==> config.mk <==
export PLATFORM = asap7
export DESIGN_NAME = busca_instrucao
export DESIGN_NICKNAME = d
export VERILOG_FILES = /design/src/rtl/busca_instrucao.sv
export SDC_FILE = /design/constraint.sdc
export NUM_CORES = 1
export LEC_CHECK = 0
export ABC_AREA = 1
export BUFFER_PORTS_ARGS = -buffer_cell BUFx2_ASAP7_75t_R
export CELL_PAD_IN_SITES_DETAIL_PLACEMENT = 0
export CELL_PAD_IN_SITES_GLOBAL_PLACEMENT = 1
export CORE_UTILIZATION = 49
export CORNER = TC
export DETAILED_ROUTE_END_ITERATION = 7
export HOLD_SLACK_MARGIN = 3.0
export PLACE_DENSITY_LB_ADDON = 0.25
export RECOVER_POWER = 100
export SLEW_MARGIN = 20
export SYNTH_ARGS = -nofsm -noshare
export SYNTH_HDL_FRONTEND = slang
export SYNTH_SLANG_ARGS = --single-unit
==> constraint.sdc <==
# times in ps, capacitances in fF
create_clock -name clock -period 810 [get_ports clock]
set_input_delay 162 -clock clock [delete_from_list [all_inputs] [get_ports clock]]
set_output_delay 162 -clock clock [all_outputs]
set_load 10 [all_outputs]
==> src/rtl/busca_instrucao.sv <==
// Instruction fetch stage: issues fetch requests at the current PC, tracks
// in-flight requests, drops responses made stale by a redirect, and presents
// returned instructions through a show-ahead FIFO to decode.
module busca_instrucao #(
  parameter int PROFUNDIDADE = 2
) (
  input  logic        clock,
  input  logic        reset,
  input  logic [31:0] endereco_atual,
  input  logic        halt,
  input  logic        flush,
  output logic        mem_req,
  output logic [31:0] mem_endereco,
  input  logic        mem_pronto,
  input  logic        mem_valido,
  input  logic [31:0] mem_dado,
  output logic        parar_pc,
  output logic        instr_valida,
  output logic [31:0] instrucao,
  output logic [31:0] instr_endereco,
  input  logic        consumir,
  output logic        erro_protocolo
);

  localparam int              CW     = $clog2(PROFUNDIDADE + 1);
  localparam int              PW     = $clog2(PROFUNDIDADE);
  localparam logic [CW:0]     LIMITE = (CW + 1)'(PROFUNDIDADE);
  localparam logic [PW-1:0]   ULTIMO = PW'(PROFUNDIDADE - 1);

  // Buffered entries, accepted-but-unanswered requests, and how many of
  // those unanswered requests belong to a path abandoned by a flush.
  logic [CW-1:0] ocupacao;
  logic [CW-1:0] pendentes;
  logic [CW-1:0] descarte;

  logic [PW-1:0] fila_rd;
  logic [PW-1:0] fila_wr;
  logic [PW-1:0] pend_rd;
  logic [PW-1:0] pend_wr;

  logic [31:0] pend_addr  [PROFUNDIDADE];
  logic [31:0] fifo_instr [PROFUNDIDADE];
  logic [31:0] fifo_addr  [PROFUNDIDADE];

  logic aceita;
  logic resposta;
  logic descarta;
  logic grava;
  logic retira;

  // Pointers wrap at the buffer depth, which need not be a power of two.
  function automatic logic [PW-1:0] avanca(input logic [PW-1:0] p);
    return (p == ULTIMO) ? '0 : p + PW'(1);
  endfunction

  // Outstanding fetches reserve buffer slots, so a request is only issued
  // when every in-flight response is guaranteed a place to land.
  assign mem_endereco = endereco_atual;
  assign mem_req      = reset && !halt && !flush &&
                        (({1'b0, ocupacao} + {1'b0, pendentes}) < LIMITE);
  assign aceita       = mem_req && mem_pronto;
  assign parar_pc     = !aceita;

  // A response is matched to the oldest pending request; stale ones and any
  // arriving during a flush never reach the buffer.
  assign resposta     = mem_valido && (pendentes != '0);
  assign descarta     = mem_valido && (descarte != '0);
  assign grava        = resposta && !descarta && !flush;

  // Show-ahead head; an empty buffer presents zeros rather than stale data.
  assign instr_valida   = (ocupacao != '0);
  assign retira         = consumir && instr_valida && !flush;
  assign instrucao      = instr_valida ? fifo_instr[fila_rd] : '0;
  assign instr_endereco = instr_valida ? fifo_addr[fila_rd]  : '0;

  // Counters, pointers and the sticky protocol error flag.
  // NOTE: sequential state uses non-blocking assignments so every register
  // samples the pre-edge values regardless of statement order.
  always_ff @(posedge clock or negedge reset) begin
    if (!reset) begin
      ocupacao       <= '0;
      pendentes      <= '0;
      descarte       <= '0;
      fila_rd        <= '0;
      fila_wr        <= '0;
      pend_rd        <= '0;
      pend_wr        <= '0;
      erro_protocolo <= 1'b0;
    end else begin
      if (aceita)   pend_wr <= avanca(pend_wr);
      if (resposta) pend_rd <= avanca(pend_rd);
      pendentes <= pendentes + CW'(aceita) - CW'(resposta);

      // No request is accepted while flush is high, so every request still
      // unanswered after this edge belongs to the abandoned path.
      if (flush) begin
        descarte <= pendentes - CW'(resposta);
      end else if (descarta) begin
        descarte <= descarte - CW'(1);
      end

      if (flush) begin
        ocupacao <= '0;
        fila_rd  <= fila_wr;
      end else begin
        if (grava)  fila_wr <= avanca(fila_wr);
        if (retira) fila_rd <= avanca(fila_rd);
        ocupacao <= ocupacao + CW'(grava) - CW'(retira);
      end

      if (mem_valido && (pendentes == '0)) erro_protocolo <= 1'b1;
    end
  end

  // Pending-address queue and instruction buffer storage.
  // NOTE: storage arrays carry no reset; the counters and pointers alone
  // decide which entries are meaningful.
  always_ff @(posedge clock) begin
    if (aceita) pend_addr[pend_wr] <= endereco_atual;
    if (grava) begin
      fifo_instr[fila_wr] <= mem_dado;
      fifo_addr[fila_wr]  <= pend_addr[pend_rd];
    end
  end

endmodule

; ---- After elaboration in Yosys (flattened, before gate mapping)
; Memories as Yosys holds them, arrays and structs flattened.
; Cells that the tools add are included.
[totals]
ff_bits = 11
mem_bits_rw = 192
input_bits = 71
out_inout_bits = 100
word_cells = 61
memories = 3
[op_classes]
add_sub_neg = 11
order_cmp = 1
mux = 15
bitwise_logic = 1
reduce_logical = 22
[memory_table]
columns = memory, depth, word_bits, read_ports, rd_clocked_by_memory_dff, write_ports, line_no
row1 = fifo_addr, 2, 32, 1, 0, 1, 43  ; logic [31:0] fifo_addr [PROFUNDIDADE];
row2 = fifo_instr, 2, 32, 1, 0, 1, 42  ; logic [31:0] fifo_instr [PROFUNDIDADE];
row3 = pend_addr, 2, 32, 1, 0, 1, 41  ; logic [31:0] pend_addr [PROFUNDIDADE];
[ops]
columns = operator, n
row1 = 32-bit two-way mux, 2
row2 = 1-bit logical AND, 11
row3 = 1-bit two-way mux, 10
row4 = 2-bit nonzero test, 5
row5 = 2-bit two-way mux, 3
row6 = 2-bit by 1-bit subtractor with 2-bit output, 3
row7 = "1-bit adder, second input constant", 4
row8 = 2-bit by 1-bit adder with 2-bit output, 2
row9 = 1-bit logical NOT, 4
row10 = 2-bit by 2-bit adder with 3-bit output, 1
row11 = "3-bit by 2-bit less-than comparator with 1-bit output, second input constant", 1
row12 = 2-bit logical NOT, 1
row13 = 2-bit AND reduction, 1
row14 = "2-bit by 1-bit subtractor with 2-bit output, second input constant", 1
row15 = 1-bit NOT, 1

; ---- Logic depth before layout (Yosys ltp)
[depth]
ltp_word = 8
depth_mapped = 9
mapped_depth_nobuf = 7

; ---- Worst setup path before layout
; Ideal clock, no wire load.
[synth_path]
path_kind = input -> output
from = input port flush
to = output port parar_pc
arrival_time_ps = 286.5
t_required_ps = 648.0
setup_slack_ps = 361.5
cell_stages = 5
path_buffers = 2
path_cell_list = INVx2 > AND3x1 > NAND3x1 > BUFx6f > BUFx6f
[synth_via]
elab_chain_len = 5
[synth_lines]
columns = element, line_no
row1 = "start, declared", 11  ; input logic flush,
row2 = 1-bit logical NOT, 59  ; assign mem_req = reset && !halt && !flush &&
row3 = 1-bit logical AND (2 in a row), 59
row4 = 1-bit logical AND, 61  ; assign aceita = mem_req && mem_pronto;
row5 = 1-bit logical NOT, 62  ; assign parar_pc = !aceita;
row6 = "end, declared", 17  ; output logic parar_pc,
; Every way passes these cells.

; ---- Final worst setup path
[layout_path]
from = input port flush
to = memory pend_addr[1][13]
[layout_via]
elab_chain_len = 6
[layout_lines]
columns = element, line_no
row1 = 1-bit logical NOT, 59
row2 = 1-bit logical AND (2 in a row), 59
row3 = 1-bit logical AND, 61
row4 = 1-bit two-way mux, 119  ; if (aceita) pend_addr[pend_wr] <= endereco_atual;
row5 = 1-bit two-way mux (not written as such), 119
row6 = "end, declared", 41
; Every way passes these cells.

==> impl_metrics.ini <==
[setup_path]
crit_path_end_kind = flop
crit_chain = BUFx2 > INVx1 > AND3x1 > NAND3x1 > BUFx2 > BUFx2 > OA21x2 > NOR2x1
crit_type = input port to flop
arrival_ps = 742
cp_slowest_cell = BUFx2
path_max_fanout = 102
cp.required_ps = 895
path_common_cell = BUFx2
slowest_delay_ps = 204
worstSetupStartpointType = input port

[final_layout]
diodes = 0
fin_nets = 1359
area_growth_pct = 8.70
drive_gt1_share_pct = 44.9
design_area_um2 = 163
final_cells = 1433

[drt]
wl_m3_um = 1090
totalWireLength_um = 2570
drtPass1Iterations = 4
vias = 9214
wl_per_cell_um = 1.79
drt_iter0_drc = 217
drc = 0
top_layer = M5
via_per_inst = 6.43
drtAntennaViolNets = 0
wl_m2_um = 1180
m4WireLength_um = 199

[clock_tree]
cts_resized = 0
htreeDepth = 1
hold_buffers = 0
clock_path_buffers = 3
post_cts.repair.setup_buffers = 0
numCtsBuffers = 26
clock_latency_ps = 97
cts_root_buf = BUFx4
cts_sinks = 203
tritoncts = done
clkTransAtPathRegs_ps = 15

[grt]
grt_overflow_total = 0
grt_pass1_vias = 8602
grt_pass1_wl_um = 4110
grt_max_degree = 103
grt.total_usage_pct = 8.08

[timing]
worstMarginPinSlew_ps = 587
period_minus_slack_ps = 657
setup_tns_ps = 0
rsz0062_at_grt = false
worst_slack_ps = 153
setup_viol = 0
fmax_ghz = 1.52
finClkSkew_ps = 7.39
slew_headroom_pct = -83.5
drv_slew = 149
finalCritPeriodShare_pct = 81.1
hold_violations = 0

[synth]
synthTopCellsByArea = DFFHQNx1 (37%), OA21x2 (13%), NOR2x1 (11%)
yosys_warnings = 1
ys_seq_area_share_pct = 40.2
synth.largest_area_cell = DFFHQNx1
ys_seq_elements = 203
syn_area_um2 = 150
syn_inst = 1175
syn_avg_cell_area_um2 = 0.127
yosysUniqueCellTypes = 29
yosysTopAreaCellShare_pct = 37.4

[placement]
hpwl_um = 1640
numPortBuffers = 170
dp_cells = 1384
place_area_um2 = 156
gp_congestion = 0.523
dp_slack_ps = 277

[floorplanning]
fp.dieH_um = 19.5
initial_core_util_pct = 49.7
design.core.area_um2 = 301
pin_count = 171
dieArea_um2 = 380
die_w_um = 19.5
num_rows = 64

[run_status]
failed_checks = max-capacitance violations, max-slew violations
status = complete, but fails checks

[flow_run]
cap_viol_max_count = 1

[power_and_ir_drop]
vdd_drop_max_mv = 2.22
p_leak_nw = 142
powerDensity_nw_per_um2 = 9960
power_mw = 1.62

[hold_path]
holdCritPathClass = flop to flop
-- cells in the mapped netlist (all sizes together) --
| cell | n |
|---|---|
| NOR2 | 196 |
| OA21 | 193 |
| DFFHQN | 192 |
| INV | 174 |
| AO21 | 164 |
| BUF | 114 |
| NOR3 | 64 |
| AND2 | 37 |
| DFFASRHQN | 11 |
| NAND2 | 8 |
| AOI21 | 4 |
| XOR2 | 4 |
| AND3 | 2 |
| AO22 | 2 |
| AOI211 | 2 |
| NAND3 | 2 |
| OAI21 | 2 |
| XNOR2 | 2 |
| OA211 | 1 |
| TIEHI | 1 |
-- state kept, by name (all words and copies together), names as in the netlist, 2 cells and up --
register	count
descarte	2
fifo_addr	64
fifo_instr	64
ocupacao	2
pend_addr	64
pendentes	2
-- routing by layer --
| layer | vias to the layer above | global-route usage, % |
|---|---|---|
| M3 | 356 | 14.5 |
| M2 | 4844 | 20.5 |
| M1 | 3907 | - |
| M4 | 107 | 2.46 |
| M6 | 0 | 0 |
| M5 | 0 | 2.22 |
| M7 | - | 0 |
-- cell type report --
| type | instances | area [um2] |
|---|---|---|
| clock buffer | 45 | 6.34 |
| fill | 1714 | 139 |
| inverter | 174 | 7.70 |
| multi-input combinational | 683 | 69.9 |
| sequential | 203 | 60.2 |
| tap | 128 | 3.73 |
| tie | 11 | 0.481 |
| timing repair buffer | 189 | 14.5 |
-- kinds of logic after synthesis --
logic type	share of synthesized area, %
AO/OA/AOI/OAI	24.8
XOR/XNOR	0.642
buffers and inverters	13.0
flip-flops	40.2
other	0.0292
AND/OR/NAND/NOR	21.4
-- stage by stage --
step	hold slack (ps)	utilization (%)
finish	64.6	54.0
global route	59.5	54.0
CTS	61.9	54.0
detailed placement	64.5	51.9
global placement	64.5	51.7
floorplan	63.3	-
-- worst paths after layout --
check / end / slack [ps] / startpoint / cells after the start
min reg2reg: pend_addr[0][2]$_DFFE_PP_ / 65 / pend_addr[0][2]$_DFFE_PP_ / 2
max: pend_addr[1][13]$_DFFE_PP_ / 153 / flush / 8
max in group asynchronous: ocupacao[1]$_DFF_PN0_ / 725 / reset / 1
min in group asynchronous: fila_wr$_DFFE_PN0P_ / 65 / reset / 1
max reg2reg: pend_addr[1][13]$_DFFE_PP_ / 177 / ocupacao[1]$_DFF_PN0_ / 6
min: pend_addr[0][2]$_DFFE_PP_ / 65 / pend_addr[0][2]$_DFFE_PP_ / 2
-- power by group --
group	internal (mW)	switching, mW	leakage, nW
logic	0.322	0.423	88.4
clock network	0.143	0.104	8.24
registers	0.572	0.0580	45.6
total	1.04	0.585	142
-- layout by cell type, fill, tap and decap left out, types with 3 or more instances in the layout --
| cell | instances |
|---|---|
| OA21x2 | 193 |
| XOR2x2 | 4 |
| NOR2x1 | 196 |
| INVx1 | 171 |
| BUFx10 | 3 |
| BUFx4f | 3 |
| BUFx8 | 24 |
| NOR3x1 | 64 |
| BUFx4 | 3 |
| NAND2x1 | 8 |
| AO21x1 | 52 |
| DFFASRHQNx1 | 11 |
| AOI21x1 | 4 |
| TIEHIx1 | 11 |
| BUFx2 | 194 |
| DFFHQNx1 | 192 |
| AND2x2 | 37 |
| BUFx6f | 3 |
| AO21x2 | 112 |
-- worst max-delay path: cells and delay by family --
kind / cells / cell delay, ps
buffers and inverters: 4 / 331
AND/OR/NAND/NOR: 3 / 58
AO/OA/AOI/OAI: 1 / 84
(Power assumes the default switching activity.)
